The PDK used here is IHP SG13G2 with a modified .lib file: the timing, capacitance and power values were changed, while the .lef, .gds and wire RC files are unchanged. All results below are for the modified .lib, and differ from what the original PDK gives.

File: src/rtl/wb_queue.sv
// Purpose : register-file writeback queue merging mem and ALU producers, with read-address hazard detection.
// Latency : request accepted at edge N drives wr_* in cycle N+1 and is written to the file at edge N+2.
// Backpress: ready from registered occupancy only; mem has priority for the last free slot; drain never stalls.
//
// Optional build macro: WB_FORWARD_EN adds o_rs_fwd_data / o_rt_fwd_data (youngest matching queued data).
//
// Ports:
//   i_clk, i_rst                  rising-edge clock, synchronous active-high reset
//   i_mem_valid/o_mem_ready       memory-unit writeback handshake, i_mem_rd / i_mem_data payload
//   i_alu_valid/o_alu_ready       ALU writeback handshake, i_alu_rd / i_alu_data payload
//   o_wr_en, o_wr_rd, o_wr_data   register-file write port, driven from the head entry
//   i_rs, i_rt                    decode read addresses
//   o_rs_busy, o_rt_busy          a queued write (head included) targets the read address
//   o_count                       number of valid entries
//   o_rs_fwd_data, o_rt_fwd_data  (WB_FORWARD_EN) youngest queued data for rs / rt, 0 when not busy
module wb_queue #(
    parameter int DEPTH = 4,
    parameter int AW    = $clog2(DEPTH)
) (
    input  logic          i_clk,
    input  logic          i_rst,
    input  logic          i_mem_valid,
    output logic          o_mem_ready,
    input  logic [4:0]    i_mem_rd,
    input  logic [31:0]   i_mem_data,
    input  logic          i_alu_valid,
    output logic          o_alu_ready,
    input  logic [4:0]    i_alu_rd,
    input  logic [31:0]   i_alu_data,
    output logic          o_wr_en,
    output logic [4:0]    o_wr_rd,
    output logic [31:0]   o_wr_data,
    input  logic [4:0]    i_rs,
    input  logic [4:0]    i_rt,
    output logic          o_rs_busy,
    output logic          o_rt_busy,
    output logic [AW:0]   o_count
`ifdef WB_FORWARD_EN
    ,
    output logic [31:0]   o_rs_fwd_data,
    output logic [31:0]   o_rt_fwd_data
`endif
);

    logic [4:0]    r_rd   [DEPTH];
    logic [31:0]   r_data [DEPTH];
    logic [AW-1:0] r_head;
    logic [AW-1:0] r_tail;
    logic [AW:0]   r_count;

    logic [AW:0]   w_free;
    logic          w_mem_ready;
    logic          w_alu_ready;
    logic          w_mem_push;
    logic          w_alu_push;
    logic          w_pop;
    logic [AW:0]   w_push_cnt;
    logic [AW-1:0] w_alu_slot;
    logic [AW-1:0] w_idx;
    logic          w_rs_hit;
    logic          w_rt_hit;
`ifdef WB_FORWARD_EN
    logic [31:0]   w_rs_fwd;
    logic [31:0]   w_rt_fwd;
`endif

    // Free space comes from the registered count only: a pop in this cycle
    // does not free a slot until the next cycle.
    assign w_free      = (AW+1)'(DEPTH) - r_count;
    assign w_mem_ready = (w_free != '0);
    // The ALU only gets the last free slot when the memory unit is not asking for it.
    assign w_alu_ready = (w_free >= (AW+1)'(2)) | ((w_free == (AW+1)'(1)) & ~i_mem_valid);

    // rd==0 requests complete the handshake but are never stored.
    assign w_mem_push  = i_mem_valid & w_mem_ready & (i_mem_rd != 5'd0);
    assign w_alu_push  = i_alu_valid & w_alu_ready & (i_alu_rd != 5'd0);
    assign w_pop       = (r_count != '0);
    assign w_push_cnt  = (AW+1)'(w_mem_push) + (AW+1)'(w_alu_push);
    // Mem entry takes the older slot when both push in the same cycle.
    assign w_alu_slot  = r_tail + AW'(w_mem_push);

    always_ff @(posedge i_clk) begin
        if (i_rst) begin
            r_head  <= '0;
            r_tail  <= '0;
            r_count <= '0;
        end else begin
            if (w_pop) begin
                r_head <= r_head + 1'b1;
            end
            r_tail  <= r_tail + AW'(w_push_cnt);
            r_count <= r_count + w_push_cnt - (AW+1)'(w_pop);
        end
    end

    // Payload storage needs no reset; occupancy is tracked by head/tail/count.
    always_ff @(posedge i_clk) begin
        if (w_mem_push) begin
            r_rd[r_tail]   <= i_mem_rd;
            r_data[r_tail] <= i_mem_data;
        end
        if (w_alu_push) begin
            r_rd[w_alu_slot]   <= i_alu_rd;
            r_data[w_alu_slot] <= i_alu_data;
        end
    end

    // Walk entries oldest to youngest so a later match overrides an earlier one,
    // leaving the youngest matching data in the forwarding result.
    always_comb begin
        w_idx    = r_head;
        w_rs_hit = 1'b0;
        w_rt_hit = 1'b0;
`ifdef WB_FORWARD_EN
        w_rs_fwd = '0;
        w_rt_fwd = '0;
`endif
        for (int k = 0; k < DEPTH; k++) begin
            w_idx = r_head + AW'(k);
            if ((AW+1)'(k) < r_count) begin
                if ((i_rs != 5'd0) && (r_rd[w_idx] == i_rs)) begin
                    w_rs_hit = 1'b1;
`ifdef WB_FORWARD_EN
                    w_rs_fwd = r_data[w_idx];
`endif
                end
                if ((i_rt != 5'd0) && (r_rd[w_idx] == i_rt)) begin
                    w_rt_hit = 1'b1;
`ifdef WB_FORWARD_EN
                    w_rt_fwd = r_data[w_idx];
`endif
                end
            end
        end
    end

    assign o_mem_ready = w_mem_ready;
    assign o_alu_ready = w_alu_ready;
    assign o_wr_en     = w_pop;
    assign o_wr_rd     = r_rd[r_head];
    assign o_wr_data   = r_data[r_head];
    assign o_rs_busy   = w_rs_hit;
    assign o_rt_busy   = w_rt_hit;
    assign o_count     = r_count;
`ifdef WB_FORWARD_EN
    assign o_rs_fwd_data = w_rs_fwd;
    assign o_rt_fwd_data = w_rt_fwd;
`endif

endmodule
File: config.mk
export PLATFORM = ihp-sg13g2
export DESIGN_NAME = wb_queue
export DESIGN_NICKNAME = d
export VERILOG_FILES = /design/src/rtl/wb_queue.sv
export SDC_FILE = /design/constraint.sdc
export NUM_CORES = 1
export LEC_CHECK = 0
export ABC_AREA = 1
export BUFFER_PORTS_ARGS = -buffer_cell sg13g2_buf_1
export CORE_MARGIN = 18
export CORE_UTILIZATION = 55
export CTS_BUF_LIST = sg13g2_buf_8
export DETAILED_ROUTE_END_ITERATION = 8
export LIB_FILES = /design/modified/sg13g2_stdcell_typ_1p20V_25C.lib
export PLACE_DENSITY = 0.81
export SLEW_MARGIN = 20
export SYNTH_ARGS = -nofsm -noshare
export SYNTH_HDL_FRONTEND = slang
export SYNTH_SLANG_ARGS = --single-unit
File: constraint.sdc
create_clock -name i_clk -period 1.1 [get_ports i_clk]
set_input_delay 0.055 -clock i_clk [delete_from_list [all_inputs] [get_ports i_clk]]
set_output_delay 0.055 -clock i_clk [all_outputs]
set_load 0.01 [all_outputs]
File: ihp-sg13g2_excerpts/config.mk
# From ihp-sg13g2/config.mk (excerpt)
# The design's config.mk overrides what is set with ?=.
export DONT_USE_CELLS += \
sg13g2_lgcp_1 \
sg13g2_sighold \
sg13g2_slgcp_1 \
sg13g2_dfrbp_2
export IO_PLACER_V ?= Metal2
export IO_PLACER_H ?= Metal3
export MIN_ROUTING_LAYER    ?= Metal2
export MAX_ROUTING_LAYER    ?= Metal5
File: ihp-sg13g2_excerpts/tech.lef
# From ihp-sg13g2/lef/sg13g2_tech.lef (excerpt)
LAYER Metal2
  TYPE ROUTING ;
  DIRECTION VERTICAL ;
  PITCH 0.48 ;
  WIDTH 0.20 ;
END Metal2
LAYER Metal3
  TYPE ROUTING ;
  DIRECTION HORIZONTAL ;
  PITCH 0.42 ;
  WIDTH 0.20 ;
END Metal3
LAYER Metal4
  TYPE ROUTING ;
  DIRECTION VERTICAL ;
  PITCH 0.48 ;
  WIDTH 0.20 ;
END Metal4
LAYER Metal5
  TYPE ROUTING ;
  DIRECTION HORIZONTAL ;
  PITCH 0.42 ;
  WIDTH 0.20 ;
END Metal5
# From ihp-sg13g2/lef/sg13g2_stdcell.lef (excerpt)
SITE CoreSite
  CLASS CORE ;
  SIZE 0.48 BY 3.78 ;
END CoreSite
File: ihp-sg13g2_excerpts/setRC.tcl
# From ihp-sg13g2/setRC.tcl (excerpt)
# kohm/um and pF/um, for estimates until the routed wires are extracted.
set_layer_rc -layer Metal2 -resistance 2.53519E-03 -capacitance 1.69121E-04
set_layer_rc -layer Metal3 -resistance 1.54329E-03 -capacitance 1.82832E-04
set_layer_rc -layer Metal4 -resistance 6.31424E-04 -capacitance 1.66454E-04
set_layer_rc -layer Metal5 -resistance 6.84051E-04 -capacitance 8.57431E-05
set_wire_rc -signal -resistance 2.07259E-03 -capacitance 1.73072E-04
set_wire_rc -clock -resistance 2.48603E-03 -capacitance 1.44812E-04
File: ihp-sg13g2_excerpts/modified/cells.lib
/* modified .lib (not the original values) */
/* Excerpt of the modified library that the flow read. Cells: for some kinds of gate, the type with
   the most total area after synthesis of the first run. It also covers part of the worst setup path
   after synthesis of the first run. Some of that path's arcs have their delay table, with only the
   index points near the path's slews and loads. Further tables are examples, with their first few
   index points only. Everything else is left out. */
/* /design/modified/sg13g2_stdcell_typ_1p20V_25C.lib (modified) */
library (sg13g2_stdcell_typ_1p20V_25C) {
  delay_model : table_lookup;
  capacitive_load_unit (1,pf);
  leakage_power_unit : "1pW";
  time_unit : "1ns";
  voltage_unit : "1V";
  nom_voltage : 1.2;
  power_lut_template (POWER_7x7ds1) {
    variable_1 : input_transition_time;
    variable_2 : total_output_net_capacitance;
  }
  lu_table_template (TIMING_DELAY_7x7ds1) {
    variable_1 : input_net_transition;
    variable_2 : total_output_net_capacitance;
  }
  power_lut_template (passive_POWER_7x1ds1) {
    variable_1 : input_transition_time;
  }
  cell (sg13g2_a21oi_1) {
    area : 9.072;
    cell_leakage_power : 161.413;
    pin (Y) {
      direction : "output";
      function : "!((A1*A2)+B1)";
      timing () {
        related_pin : "A1";
        timing_sense : negative_unate;
        timing_type : combinational;
        cell_rise (TIMING_DELAY_7x7ds1) {
          index_1 ("0.0186, 0.0966");
          index_2 ("0.001, 0.0234");
          values ( \
            "0.0497248, 0.189425", \
            "0.0770067, 0.223832" \
          );
        }
      }
      internal_power () {
        related_pin : "B1";
        rise_power (POWER_7x7ds1) {
          index_1 ("0.0186, 0.0966");
          index_2 ("0.001, 0.0234, 0.039");
          values ( \
            "0.0019843, 0.00238021, 0.00234369", \
            "0.00193171, 0.00216001, 0.00220251" \
          );
        }
      }
    }
    pin (A1) {
      direction : "input";
      capacitance : 0.00271253;
    }
    pin (A2) {
      direction : "input";
      capacitance : 0.00274454;
    }
    pin (B1) {
      direction : "input";
      capacitance : 0.00259046;
    }
  }
  cell (sg13g2_buf_8) {
    area : 23.5872;
    cell_leakage_power : 858.936;
    pin (X) {
      direction : "output";
      function : "A";
      timing () {
        related_pin : "A";
        timing_sense : positive_unate;
        timing_type : combinational;
        cell_rise (TIMING_DELAY_7x7ds1) {
          index_1 ("0.0186, 0.0966");
          index_2 ("0.001, 0.1872");
          values ( \
            "0.0474898, 0.109404", \
            "0.0796267, 0.142541" \
          );
        }
      }
    }
    pin (A) {
      direction : "input";
      capacitance : 0.00839446;
    }
  }
  cell (sg13g2_dfrbpq_1) {
    area : 48.9888;
    cell_leakage_power : 474.78;
    pin (Q) {
      direction : "output";
      function : "IQ";
      timing () {
        related_pin : "CLK";
        timing_sense : non_unate;
        timing_type : rising_edge;
        cell_rise (TIMING_DELAY_7x7ds1) {
          index_1 ("0.0186, 0.0966");
          index_2 ("0.0234, 0.039");
          values ( \
            "0.212694, 0.254277", \
            "0.249314, 0.291009" \
          );
        }
      }
    }
    pin (CLK) {
      direction : "input";
      capacitance : 0.00229883;
      internal_power () {
        rise_power (passive_POWER_7x1ds1) {
          index_1 ("0.0186, 0.0966");
          values ( \
            "0.0135876, 0.0131124" \
          );
        }
      }
    }
    pin (D) {
      direction : "input";
      capacitance : 0.00117828;
    }
    pin (RESET_B) {
      direction : "input";
      capacitance : 0.00422193;
    }
    ff (IQ,IQN) {
      clear : "RESET_B'";
      clocked_on : "CLK";
      next_state : "D";
    }
  }
  cell (sg13g2_inv_1) {
    area : 5.4432;
    cell_leakage_power : 80.6441;
    pin (Y) {
      direction : "output";
      function : "!(A)";
      timing () {
        related_pin : "A";
        timing_sense : negative_unate;
        timing_type : combinational;
        cell_rise (TIMING_DELAY_7x7ds1) {
          index_1 ("0.0186, 0.0966");
          index_2 ("0.001, 0.0234");
          values ( \
            "0.0162461, 0.0670686", \
            "0.0314684, 0.100629" \
          );
        }
      }
    }
    pin (A) {
      direction : "input";
      capacitance : 0.00246601;
    }
  }
  cell (sg13g2_nand2_1) {
    area : 7.2576;
    cell_leakage_power : 95.0574;
    pin (Y) {
      direction : "output";
      function : "!(A*B)";
      timing () {
        related_pin : "B";
        timing_sense : negative_unate;
        timing_type : combinational;
        cell_fall (TIMING_DELAY_7x7ds1) {
          index_1 ("0.0186, 0.0966");
          index_2 ("0.001, 0.0234");
          values ( \
            "0.0445273, 0.162782", \
            "0.0758119, 0.209626" \
          );
        }
      }
    }
    pin (A) {
      direction : "input";
      capacitance : 0.00222217;
    }
    pin (B) {
      direction : "input";
      capacitance : 0.00229315;
    }
  }
  cell (sg13g2_nor2_1) {
    area : 7.2576;
    cell_leakage_power : 122.727;
    pin (Y) {
      direction : "output";
      function : "!(A+B)";
      internal_power () {
        related_pin : "B";
        rise_power (POWER_7x7ds1) {
          index_1 ("0.0186, 0.0966");
          index_2 ("0.001, 0.0234, 0.039");
          values ( \
            "0.00191086, 0.00226826, 0.00227041", \
            "0.0018395, 0.00205158, 0.00208197" \
          );
        }
      }
    }
    pin (A) {
      direction : "input";
      capacitance : 0.00307109;
    }
    pin (B) {
      direction : "input";
      capacitance : 0.00294825;
    }
  }
  cell (sg13g2_nor2b_1) {
    area : 9.072;
    pin (Y) {
      direction : "output";
      function : "!(A+!B_N)";
      timing () {
        related_pin : "A";
        timing_sense : negative_unate;
        timing_type : combinational;
        cell_fall (TIMING_DELAY_7x7ds1) {
          index_1 ("0.0186, 0.0966, 0.174");
          index_2 ("0.001, 0.0234");
          values ( \
            "0.0194598, 0.0656041", \
            "0.0383405, 0.106611", \
            "0.0484884, 0.137194" \
          );
        }
      }
    }
    pin (A) {
      direction : "input";
      capacitance : 0.00295271;
    }
    pin (B_N) {
      direction : "input";
      capacitance : 0.00228859;
    }
  }
  cell (sg13g2_o21ai_1) {
    area : 9.072;
    cell_leakage_power : 121.574;
    pin (Y) {
      direction : "output";
      function : "!((A1+A2)*B1)";
      timing () {
        related_pin : "A1";
        timing_sense : negative_unate;
        timing_type : combinational;
        cell_rise (TIMING_DELAY_7x7ds1) {
          index_1 ("0.0186, 0.0966");
          index_2 ("0.001, 0.0234");
          values ( \
            "0.0775361, 0.259407", \
            "0.110604, 0.296997" \
          );
        }
      }
    }
    pin (A1) {
      direction : "input";
      capacitance : 0.00330412;
    }
    pin (A2) {
      direction : "input";
      capacitance : 0.00327379;
    }
    pin (B1) {
      direction : "input";
      capacitance : 0.00314544;
    }
  }
  cell (sg13g2_tiehi) {
    area : 7.2576;
    cell_leakage_power : 58.6468;
    pin (L_HI) {
      direction : "output";
      function : "1";
    }
  }
  cell (sg13g2_xnor2_1) {
    area : 14.5152;
    cell_leakage_power : 149.971;
    pin (Y) {
      direction : "output";
      function : "!(A^B)";
      timing () {
        related_pin : "B";
        timing_sense : non_unate;
        timing_type : combinational;
        cell_rise (TIMING_DELAY_7x7ds1) {
          index_1 ("0.0966, 0.174, 0.3294");
          index_2 ("0.001, 0.0234");
          values ( \
            "0.086755, 0.248656", \
            "0.107165, 0.288072", \
            "0.134789, 0.357073" \
          );
        }
      }
    }
    pin (A) {
      direction : "input";
      capacitance : 0.00399147;
    }
    pin (B) {
      direction : "input";
      capacitance : 0.0036127;
    }
  }
}
Results with the modified .lib:
# The excerpt's cells in the synthesized netlist of the first run
# synth_cells_by_type
lib_cell,n,area_um2
dfrbpq_1,157,7691.2
nor2_1,445,3229.6
nor2b_1,166,1506.0
a21oi_1,145,1315.4
inv_1,231,1257.4
nand2_1,137,994.3
xnor2_1,31,450.0
buf_8,18,424.6
o21ai_1,26,235.9
tiehi,1,7.3
other types (17),241,2303.6
total,1598,19415.2

# Worst setup path after synthesis of the first run, arc by arc
# OpenSTA, ideal clock, no wires.
# synth_path_start
path_type,register -> register
launch_clk_at_ns,0.0000
# synth_path_arcs
lib_cell,arc,edges,in_slew_ns,load_pF,arc_delay_ns
dfrbpq_1,CLK to Q,rise to rise,0.0000,0.0272,0.2140
nor3_2,B to Y,rise to fall,0.1136,0.0138,0.0694
nor2_2,B to Y,fall to rise,0.0462,0.0050,0.0456
inv_2,A to Y,rise to fall,0.0388,0.0117,0.0286
nor3_2,B to Y,fall to rise,0.0215,0.0146,0.1127
xnor2_1,B to Y,rise to rise,0.1134,0.0103,0.1598
nand2_2,A to Y,rise to fall,0.1438,0.0077,0.0962
nand2_2,A to Y,fall to rise,0.0714,0.0085,0.0592
buf_8,A to X,rise to rise,0.0551,0.0468,0.0779
buf_8,A to X,rise to rise,0.0322,0.0303,0.0629
nor2b_1,A to Y,rise to fall,0.0247,0.0024,0.0240
inv_1,A to Y,fall to rise,0.0202,0.0024,0.0197
nand2_1,B to Y,rise to fall,0.0146,0.0012,0.0439
# synth_path_end
arrival_ns,1.0140
required_ns,0.9821
slack_ns,-0.0319

Results with the modified .lib:
==> flow_summary.toml, run 1 <==
[outcome]
status = "finished with violations"
failed_checks = "fanout limit, setup timing"

[setup_path]
crit_slowest_cell = "dfrbpq_2"
r2r-start = "o_count[2]$_SDFF_PP0_"
worst-r2r-cell-count = 16
cpMostUsedCell = "nor2_1"
crit_type = "reg -> out"
worst_setup_path_start_kind = "flop"
worstReg2RegEnd = "r_data[2][7]$_DFFE_PP_"
r2r_slack_ps = -400
cp_cell_sequence = "buf_8, buf_1, nor2_1, nor3_1, nor2_1, nor2_1, nor2_1, nor2_2, nand2_2, nor2b_2, nor2_1, nor2b_1, nor2b_1, nor2b_1, buf_2"
critPathCaptureType = "output pin"
arrival_ps = 1490
cp_max_fo = 8
cp.required_ps = 1040
critical-path-max-stage-delay_ps = 210

[routing]
viasPerCell = 6.58
route.vias.total = 14100
drtIter0Drc = 1586
wl_metal2_um = 32100
drt_pre_antenna_iters = 5
wl_per_cell_um = 33.4
ant_nets = 0
wl_metal4_um = 12600
dr_wl_metal3_um = 26500
wl_um = 71500
drc = 0

[global_route]
grt_pass1_wl_um = 78600
grt_start_max_net_pins = 17
grt_pass1_vias = 11600
overflow = 0
grt_usage = 0.132
antenna_found_initial = 0

[timing]
setup_violations = 180
period_share = 1.41
worst_slack_ps = -449
hold_viol = 0
holdWs_ps = 44.1
max_freq_mhz = 646
timing.final.crit_period_ps = 1550
worst_slew_pin_slew_ps = 239
slew_headroom = 0.905
drv_fanout = 1
final_max_slew_viol_count = 0
grt_setup_unrepaired = "yes"
clock_skew_ps = 13.4

[synth]
synthMuxAreaShare = 0
synth_top_cell_area_share = 0.396
synth_area_per_cell_um2 = 12.2
ys_warn_count = 1
synth_comb_area_leader = "simple AND/OR/NAND/NOR gates"
synthXorXnorAreaFrac = 0.0247
seq_area_frac_synth = 0.396
synth_top_area_cell = "dfrbpq_1"
synth.area.top_cells = "dfrbpq_1 40%, nor2_1 17%, nor2b_1 7.8%"
synth_ff_type = "dfrbpq_1"
netlist_instances = 1598
ys_top_cells_by_count = "445 x nor2_1, 231 x inv_1, 166 x nor2b_1"
yosysUniqueCellTypes = 27
synth_seq_cells = 157
synth_compound_area_frac = 0.0913
netlist_area_mm2 = 0.0194
synth-simple-area-share = 0.365
synth_most_common_cell = "nor2_1"

[place]
dp_slack_ps = -229
dpl.hpwl_um = 34800
numPortBuffers = 132
gp_congestion = 0.536
dp.cells = 2022
dpl-instance-area_mm2 = 0.0229

[floorplanning]
rows = 49
ios = 133
die_area_mm2 = 0.0501
die_w_um = 224
nWellTaps = 0
start_util = 0.560
die_y_um = 224
core_mm2 = 0.0347

[cells_and_area]
fin_nets = 2225
layout-area-overhead-vs-synth_pct = 50.2
diodes = 0
instances_no_fill = 2139
fin_area_mm2 = 0.0292
drive_gt1_frac = 0.386

[clock_tree]
cts-buffers-inserted = 49
cts_sinks = 157
clk_pin_slew_ps = 20
cts_buffer_depth = 3
root_buffer = "buf_8"
h-tree-depth = 5
cts_tree = "built"
worstSkewPairLatency_ps = 260

[hold_path]
min_to = "r_data[0][22]$_DFFE_PP_"
hold_path_depth = 3
min_path_type = "in -> reg"
worstHoldStart = "i_alu_data[22]"

[power]
vdd_drop_max_mv = 25.9
powerDensity_mw_per_mm2 = 1450
p_total_mw = 42.2
leakagePower_nw = 822

[flow_run]
max_cap_violations = 0
==> repair_timing <==
item                                    in CTS  in global routing
endpoints found under the setup margin     189                192
hold buffers                                 1                  0
setup buffers                               26                 51
gates resized for setup                    360                471
pin swaps                                  100                122
endpoints found under the hold margin        1                  0
gates cloned                                 0                  0
==> how the worst max path moves through the flow <==
| stage | to | slack [ps] | startpoint | cells after the start |
|---|---|---|---|---|
| 5_1_grt | o_rt_busy | -590 | flop | 15 |
| 3_5_place_dp | o_rt_busy | -230 | flop | 13 |
| 2_1_floorplan | r_rd[2][2]$_DFFE_PP_ | -10 | o_count[2]$_SDFF_PP0_ | 13 |
| 6_report | o_rt_busy | -450 | flop | 15 |
| 4_1_cts | o_rs_busy | -360 | r_head[0]$_SDFFE_PP0P_ | 13 |
| 3_3_place_gp | r_data[3][27]$_DFFE_PP_ | -170 | i_mem_rd[2] | 14 |
==> kinds of logic after synthesis <==
logic type,after synthesis
DFF,157
xor gates and xnor gates,33
other,1
buffers and inverters,325
AOI/OAI and AO/OA,191
and+or+nand+nor,891
==> metal layers <==
| layer | track usage | part of all wire | vias to the layer above |
|---|---|---|---|
| Metal1 | - | - | 5950 |
| Metal3 | 0.186 | 0.37 | 1558 |
| Metal4 | 0.0137 | 0.18 | 29 |
| Metal5 | 0 | 0.0029 | - |
| Metal2 | 0.347 | 0.45 | 6543 |
==> area by class of cell <==
cell class	instances	area [um^2]
Clock buffer	49	1160
Clock inverter	4	21.8
Fill cell	900	5510
Inverter	241	1490
Multi-Input combinational cell	1115	11500
Sequential cell	157	7700
Tie cell	157	1140
Timing Repair Buffer	416	6190
==> per-stage QoR <==
| stage | util | TNS [ps] |
|---|---|---|
| after floorplan | - | -409 |
| after global routing | 0.841 | -67310 |
| after CTS | 0.757 | -20490 |
| final | 0.841 | -51170 |
| after global placement | 0.661 | -12700 |
| after detailed placement | 0.661 | -20150 |
==> worst max-delay path, delay by kind of cell, from the launching register on <==
kind                   cells  cell delay (ps)
and+or+nand+nor           12              770
buffers and inverters      3              250
DFF                        1              210
==> placed cells by master, fill, tap and decap left out, types with 8 or more instances in the layout <==
cell type	n
inv_1	185
a21oi_2	51
inv_4	8
buf_8	142
nand2_2	93
nor3_2	89
o21ai_1	26
a22oi_1	19
nor2_1	281
buf_4	13
tiehi	157
buf_1	198
dfrbpq_1	150
nor3_1	30
nor2_2	173
a21oi_1	95
xnor2_1	31
buf_2	74
nor2b_1	82
inv_2	50
buf_16	37
nor2b_2	85
nand2_1	48
==> state kept, by name, indices dropped and copies added (netlist names), named ones only <==
| signal | count |
|---|---|
| r_data | 128 |
| r_head | 2 |
| r_rd | 20 |
| o_count | 3 |
| r_tail | 2 |
==> report_power, final <==
part | total, mW | internal [mW] | switching (mW)
Clock | 5.36 | 3.48 | 1.88
Combinational | 21.3 | 10.6 | 10.7
Sequential | 15.5 | 14.1 | 1.39
(Power assumes the default switching activity.)
==> inputs of run 2 (changes only) <==
--- a/config.mk
+++ b/config.mk
@@ -7,9 +7,11 @@
 export LEC_CHECK = 0
 export ABC_AREA = 1
 export BUFFER_PORTS_ARGS = -buffer_cell sg13g2_buf_1
-export CORE_MARGIN = 18
+export CORE_ASPECT_RATIO = 1.25
+export CORE_MARGIN = 20
 export CORE_UTILIZATION = 55
 export CTS_BUF_LIST = sg13g2_buf_8
+export CTS_CLUSTER_DIAMETER = 150
 export DETAILED_ROUTE_END_ITERATION = 8
 export LIB_FILES = /design/modified/sg13g2_stdcell_typ_1p20V_25C.lib
 export PLACE_DENSITY = 0.81
Results with the modified .lib:
==> run 2 against run 1 <==
Effect of this change:
- the flow still finishes with violations (fanout limit, setup timing)
- combinational power about the same
- total power shrank 0.28%
- clock power hardly changed
- wire length shrank 2.0%
- final cell count unchanged
- clock skew is 2.1 ps higher
- global-route usage grew 0.22 points
- largest power group unchanged
==> flow_summary.toml, run 2 (synthesis gave the netlist of run 1 again) <==
[outcome]
status = "finished with violations"
failed_checks = "fanout limit, setup timing"

[setup_path]
cp_num_buf_inv = 5
cp_cell_sequence = "nor3_2, nor2_2, inv_2, nor3_2, xnor2_1, nand2_2, buf_8, nand2_2, buf_8, buf_16, nor2_2, inv_1, nand2_1"
cpLargestDelayFamily = "simple AND/OR/NAND/NOR gates"
crit_slowest_cell = "xnor2_1"
crit_type = "reg -> reg"
worst_setup_path_start_kind = "flop"
cp.required_ps = 1240
critPathCaptureType = "flop"
arrival_ps = 1690
cp_max_fo = 6
critical-path-max-stage-delay_ps = 240

[timing]
timing.final.crit_period_ps = 1550
clock_skew_ps = 15.4
worst_slew_pin_slew_ps = 232
drv_fanout = 1
period_share = 1.41
worst_slack_ps = -450
grt_setup_unrepaired = "yes"
max_freq_mhz = 645
slew_headroom = 0.907
finalSetupTns_ps = -56330
setup_violations = 185
final_max_slew_viol_count = 0
hold_viol = 0

[routing]
drtIter0Drc = 1723
wl_metal4_um = 13000
drt_pre_antenna_iters = 5
dr_wl_metal3_um = 24900
route.vias.total = 13800
wl_um = 70100
wl_metal2_um = 31900
drc = 0
wl_per_cell_um = 32.8
ant_nets = 0
viasPerCell = 6.47

[place]
dpl.hpwl_um = 35300
numPortBuffers = 132
dp_slack_ps = -292
gp_congestion = 0.565
dpl-instance-area_mm2 = 0.0230

[cells_and_area]
fin_nets = 2225
seqCellArea_mm2 = 0.00770
multiInputGateArea_mm2 = 0.0115
drive_gt1_frac = 0.383
nFillCells = 927
mostFrequentLayoutCells = "246 x nor2_1, 208 x nor2_2, 207 x buf_1"
diodes = 0
fin_area_mm2 = 0.0293
largest_register_ffs = 128
layout-area-overhead-vs-synth_pct = 51.1
largest-register = "r_data"
final_common_cell = "nor2_1"
fin_util = 0.858

[floorplanning]
start_util = 0.568
die_area_mm2 = 0.0520
die_y_um = 250
rows = 54
ios = 133
nWellTaps = 0
die_w_um = 208
core_mm2 = 0.0342

[power]
power_frac_seq = 0.367
power_switching_mw = 13.8
p_comb_frac = 0.506
clkPwrFrac = 0.128
p_sw_frac = 0.327
vdd_drop_max_mv = 15.1
leakagePower_nw = 773
cell_internal_pwr_mw = 28.3
p_total_mw = 42.1
powerDensity_mw_per_mm2 = 1430

[clock_tree]
clk_pin_slew_ps = 20
cts_sinks = 157
root_buffer = "buf_8"
worstSkewPairLatency_ps = 270
cts_buffer_depth = 3
h-tree-depth = 5
cts-buffers-inserted = 49
ctsHoldBuffers = 0
cts_tree = "built"

[global_route]
overflow = 0
grt_pass1_wl_um = 80500
grt_usage = 0.134
grt_pass1_vias = 11700
grt_start_max_net_pins = 17
antenna_found_initial = 0

[flow_run]
max_cap_violations = 0

[hold_path]
min_path_type = "in -> reg"
-- run 2: cell types whose count changed in the layout (fill, tap and decap cells not counted), moves of 7 or more --
cell     previous run  this run
a21oi_2            51        30
nor2_1            281       246
nand2_2            93        74
buf_1             198       207
buf_2              74        62
buf_8             142       135
nand2_1            48        67
a21oi_1            95       116
buf_16             37        46
nor2_2            173       208
-- run 2: power groups by stage --
stage          combinational (mW)  clock, mW  sequential, mW
2_1_floorplan                8.50          0            14.7
3_3_place_gp                 12.8          0            15.0
3_5_place_dp                 13.2          0            15.1
4_1_cts                      16.3       5.15            15.1
5_1_grt                      22.5       5.59            15.6
6_report                     21.3       5.36            15.4
-- run 2: worst reg2reg max path, delay by kind of cell, from the launching register on --
kind                   cells  stage delay [ps]
flip-flops                 1              190
AND/OR/NAND/NOR            7              630
buffers and inverters      5              360
XOR/XNOR                   1              250
-- run 2: timing repair --
item | in CTS | in global routing
pin swaps | 105 | 132
gates resized for setup | 421 | 402
setup buffers | 38 | 43
setup endpoints to repair | 190 | 191
-- run 2: path summary, 6_finish.rpt --
kind	startpoint	to	slack, ps	cells past startpoint
setup reg to reg	o_count[1]$_SDFF_PP0_	r_data[2][22]$_DFFE_PP_	-450	13
setup / recovery	o_count[1]$_SDFF_PP0_	r_data[2][22]$_DFFE_PP_	-450	13
hold / removal	i_mem_data[29]	r_data[2][29]$_DFFE_PP_	40	3
hold reg to reg	r_data[1][22]$_DFFE_PP_	r_data[1][22]$_DFFE_PP_	290	2
-- run 2: area by class of cell --
type	instances	area share
inverter	241	0.0499
tie	157	0.0388
timing repair buffer	416	0.218
sequential	157	0.262
clock inverter	4	0.000742
multi-input combinational	1115	0.391
clock buffer	49	0.0394
-- run 2: stage by stage --
step                      instances  hold slack [ps]
final                          2139             36.3
after global routing           2139             16.8
after CTS                      2110             6.65
after detailed placement       2024              278
after global placement         2023              267
after floorplan                1754              183
-- run 2: routing by layer --
layer   vias to the layer above  track usage  part of all wire
Metal1                     5944            -                 -
Metal2                     6301        0.358              0.46
Metal3                     1525        0.182              0.36
Metal5                        -            0            0.0046
Metal4                       70       0.0162              0.18
==> inputs of run 3 (changes only) <==
--- a/config.mk
+++ b/config.mk
@@ -7,14 +7,18 @@
 export LEC_CHECK = 0
 export ABC_AREA = 1
 export BUFFER_PORTS_ARGS = -buffer_cell sg13g2_buf_1
+export CAP_MARGIN = 20
+export CELL_PAD_IN_SITES_DETAIL_PLACEMENT = 0
+export CELL_PAD_IN_SITES_GLOBAL_PLACEMENT = 1
 export CORE_ASPECT_RATIO = 1.25
 export CORE_MARGIN = 20
-export CORE_UTILIZATION = 55
+export CORE_UTILIZATION = 42
 export CTS_BUF_LIST = sg13g2_buf_8
 export CTS_CLUSTER_DIAMETER = 150
 export DETAILED_ROUTE_END_ITERATION = 8
 export LIB_FILES = /design/modified/sg13g2_stdcell_typ_1p20V_25C.lib
 export PLACE_DENSITY = 0.81
+export SETUP_SLACK_MARGIN = 0.4
 export SLEW_MARGIN = 20
 export SYNTH_ARGS = -nofsm -noshare
 export SYNTH_HDL_FRONTEND = slang
Results with the modified .lib:
==> run 3 against run 2 <==
Effect of this change:
- the flow still finishes with violations (fanout limit, setup timing)
- critical path depth down 1
- non-clock buffer count up 14
- worst setup slack better by 84 ps
- utilization down 20 points
- sequential share of layout area down 0.15 points
- clock skew down 9.5 ps
- clock power down 3%
- hold slack worse by 9.5 ps
- sequential power about the same
- final cell count up 0.65%
- die area up 25%
- first-iteration DRC count down 66%
- critical path type is now reg -> out
==> flow_summary.toml, run 3 (synthesis gave the netlist of run 1 again) <==
[outcome]
status = "finished with violations"
failed_checks = "fanout limit, setup timing"

[routing]
drt_pre_antenna_iters = 4
viasPerCell = 5.21
wl_um = 51700
wl_metal2_um = 28300
drtIter0Drc = 593
wl_per_cell_um = 24.0
dr_wl_metal3_um = 21100
ant_nets = 0
route.vias.total = 11200
wl_metal4_um = 2290
drc = 0

[power]
powerDensity_mw_per_mm2 = 1370
vdd_drop_max_mv = 24.6
p_total_mw = 40.4
cell_internal_pwr_mw = 28.6
leakagePower_nw = 1340
p_comb_frac = 0.497
power_frac_seq = 0.375
clkPwrFrac = 0.128
power_switching_mw = 11.8
p_sw_frac = 0.293

[floorplanning]
rows = 62
start_util = 0.431
nWellTaps = 0
ios = 133
core_mm2 = 0.0450
die_y_um = 280
die_area_mm2 = 0.0651
die_w_um = 232

[timing]
grt_setup_unrepaired = "yes"
hold_viol = 0
clock_skew_ps = 5.89
final_max_slew_viol_count = 0
slew_headroom = 0.905
max_freq_mhz = 682
timing.final.crit_period_ps = 1470
worst_slack_ps = -366
holdWs_ps = 26.8
drv_fanout = 1
period_share = 1.33
setup_violations = 174
worst_slew_pin_slew_ps = 237

[cells_and_area]
largest-register = "r_data"
fin_nets = 2239
fin_util = 0.656
largest_register_ffs = 128
final_common_cell = "nor2_1"
mostFrequentLayoutCells = "250 x nor2_1, 204 x nor2_2, 190 x inv_1"
diodes = 0
layout-area-overhead-vs-synth_pct = 52.1
drive_gt1_frac = 0.389

[global_route]
grt_usage = 0.103
grt_pass1_wl_um = 77800
grt_start_max_net_pins = 17
antenna_found_initial = 0
overflow = 0
grt_pass1_vias = 11500

[setup_path]
cp_max_fo = 5
cpMostUsedCell = "nor2_2"
cpLargestDelayFamily = "simple AND/OR/NAND/NOR gates"
worst_setup_path_start_kind = "flop"
critical-path-max-stage-delay_ps = 200
cp.required_ps = 1040
critPathCaptureType = "output pin"
arrival_ps = 1410
crit_type = "reg -> out"
cp_num_buf_inv = 3
crit_slowest_cell = "dfrbpq_2"
cp_cell_sequence = "xor2_1, buf_2, nor2_2, nor2_2, buf_1, nor2_1, nor3_2, nand2b_1, nor2_1, nor2_2, a21oi_2, buf_2"

[place]
numPortBuffers = 132
dpl.hpwl_um = 38000
gp_congestion = 0.530
dp_slack_ps = -277

[clock_tree]
cts_sinks = 157
clk_pin_slew_ps = 20
cts_tree = "built"
cts_buffer_depth = 3
worstSkewPairLatency_ps = 260
h-tree-depth = 5
cts-buffers-inserted = 49
ctsHoldBuffers = 0
root_buffer = "buf_8"

[hold_path]
min_path_type = "in -> reg"

[flow_run]
max_cap_violations = 0
==> run 3: cell count changes in the layout (fill, tap and decap cells not counted), sizes merged <==
cell	before	now
buf	465	479
==> run 3: final timing paths <==
path              slack [ps]                      end  cells after the start                     from
hold / removal            30  r_data[2][20]$_DFFE_PP_                      3           i_mem_data[20]
setup reg to reg        -220  r_data[2][24]$_DFFE_PP_                     13    o_count[2]$_SDFF_PP0_
setup / recovery        -370                o_rs_busy                     12   r_head[0]$_SDFFE_PP0P_
hold reg to reg          280  r_data[1][27]$_DFFE_PP_                      2  r_data[1][27]$_DFFE_PP_
==> run 3: per-stage QoR <==
| step | cell area, um^2 | cells | setup TNS [ps] |
|---|---|---|---|
| floorplan | 20900 | 1754 | -439 |
| global placement | 23300 | 2043 | -24660 |
| detailed placement | 23300 | 2043 | -29730 |
| CTS | 28200 | 2135 | -21570 |
| global route | 29500 | 2153 | -44050 |
| finish | 29500 | 2153 | -27140 |
==> run 3: timing repair <==
action                                  4_1_cts  5_1_grt
endpoints found under the setup margin      199      201
setup buffers                                39       18
resized for setup                           544      238
pin swaps                                   126      133
==> run 3: layout make-up <==
class	instances	area (um^2)
Inverter	241	1480
Sequential cell	157	7700
Multi-Input combinational cell	1115	11400
Timing Repair Buffer	430	6600
Clock buffer	49	1160
Tie cell	157	1140
Fill cell	2292	15500
Clock inverter	4	21.8
==> run 3: routing by layer <==
metal   GRT usage  share of wire  vias to the layer above
Metal5          0       0.000019                        -
Metal4    0.00367          0.044                        2
Metal3      0.155           0.41                      322
Metal2      0.267           0.55                     4934
Metal1          -              -                     5962
==> run 3: worst reg2reg max path: cells and delay by family, from the launching register on <==
| kind | cells | stage delay (ps) |
|---|---|---|
| xor gates and xnor gates | 1 | 160 |
| buffers and inverters | 5 | 250 |
| DFF | 1 | 190 |
| and+or+nand+nor | 7 | 600 |
==> run 3: power groups by stage <==
stage	registers, mW	logic [mW]	clock network, mW
2_1_floorplan	14.8	9.02	0
3_3_place_gp	15.0	13.5	0
3_5_place_dp	15.1	13.7	0
4_1_cts	15.1	18.0	5.22
5_1_grt	15.4	21.8	5.47
6_report	15.2	20.1	5.18
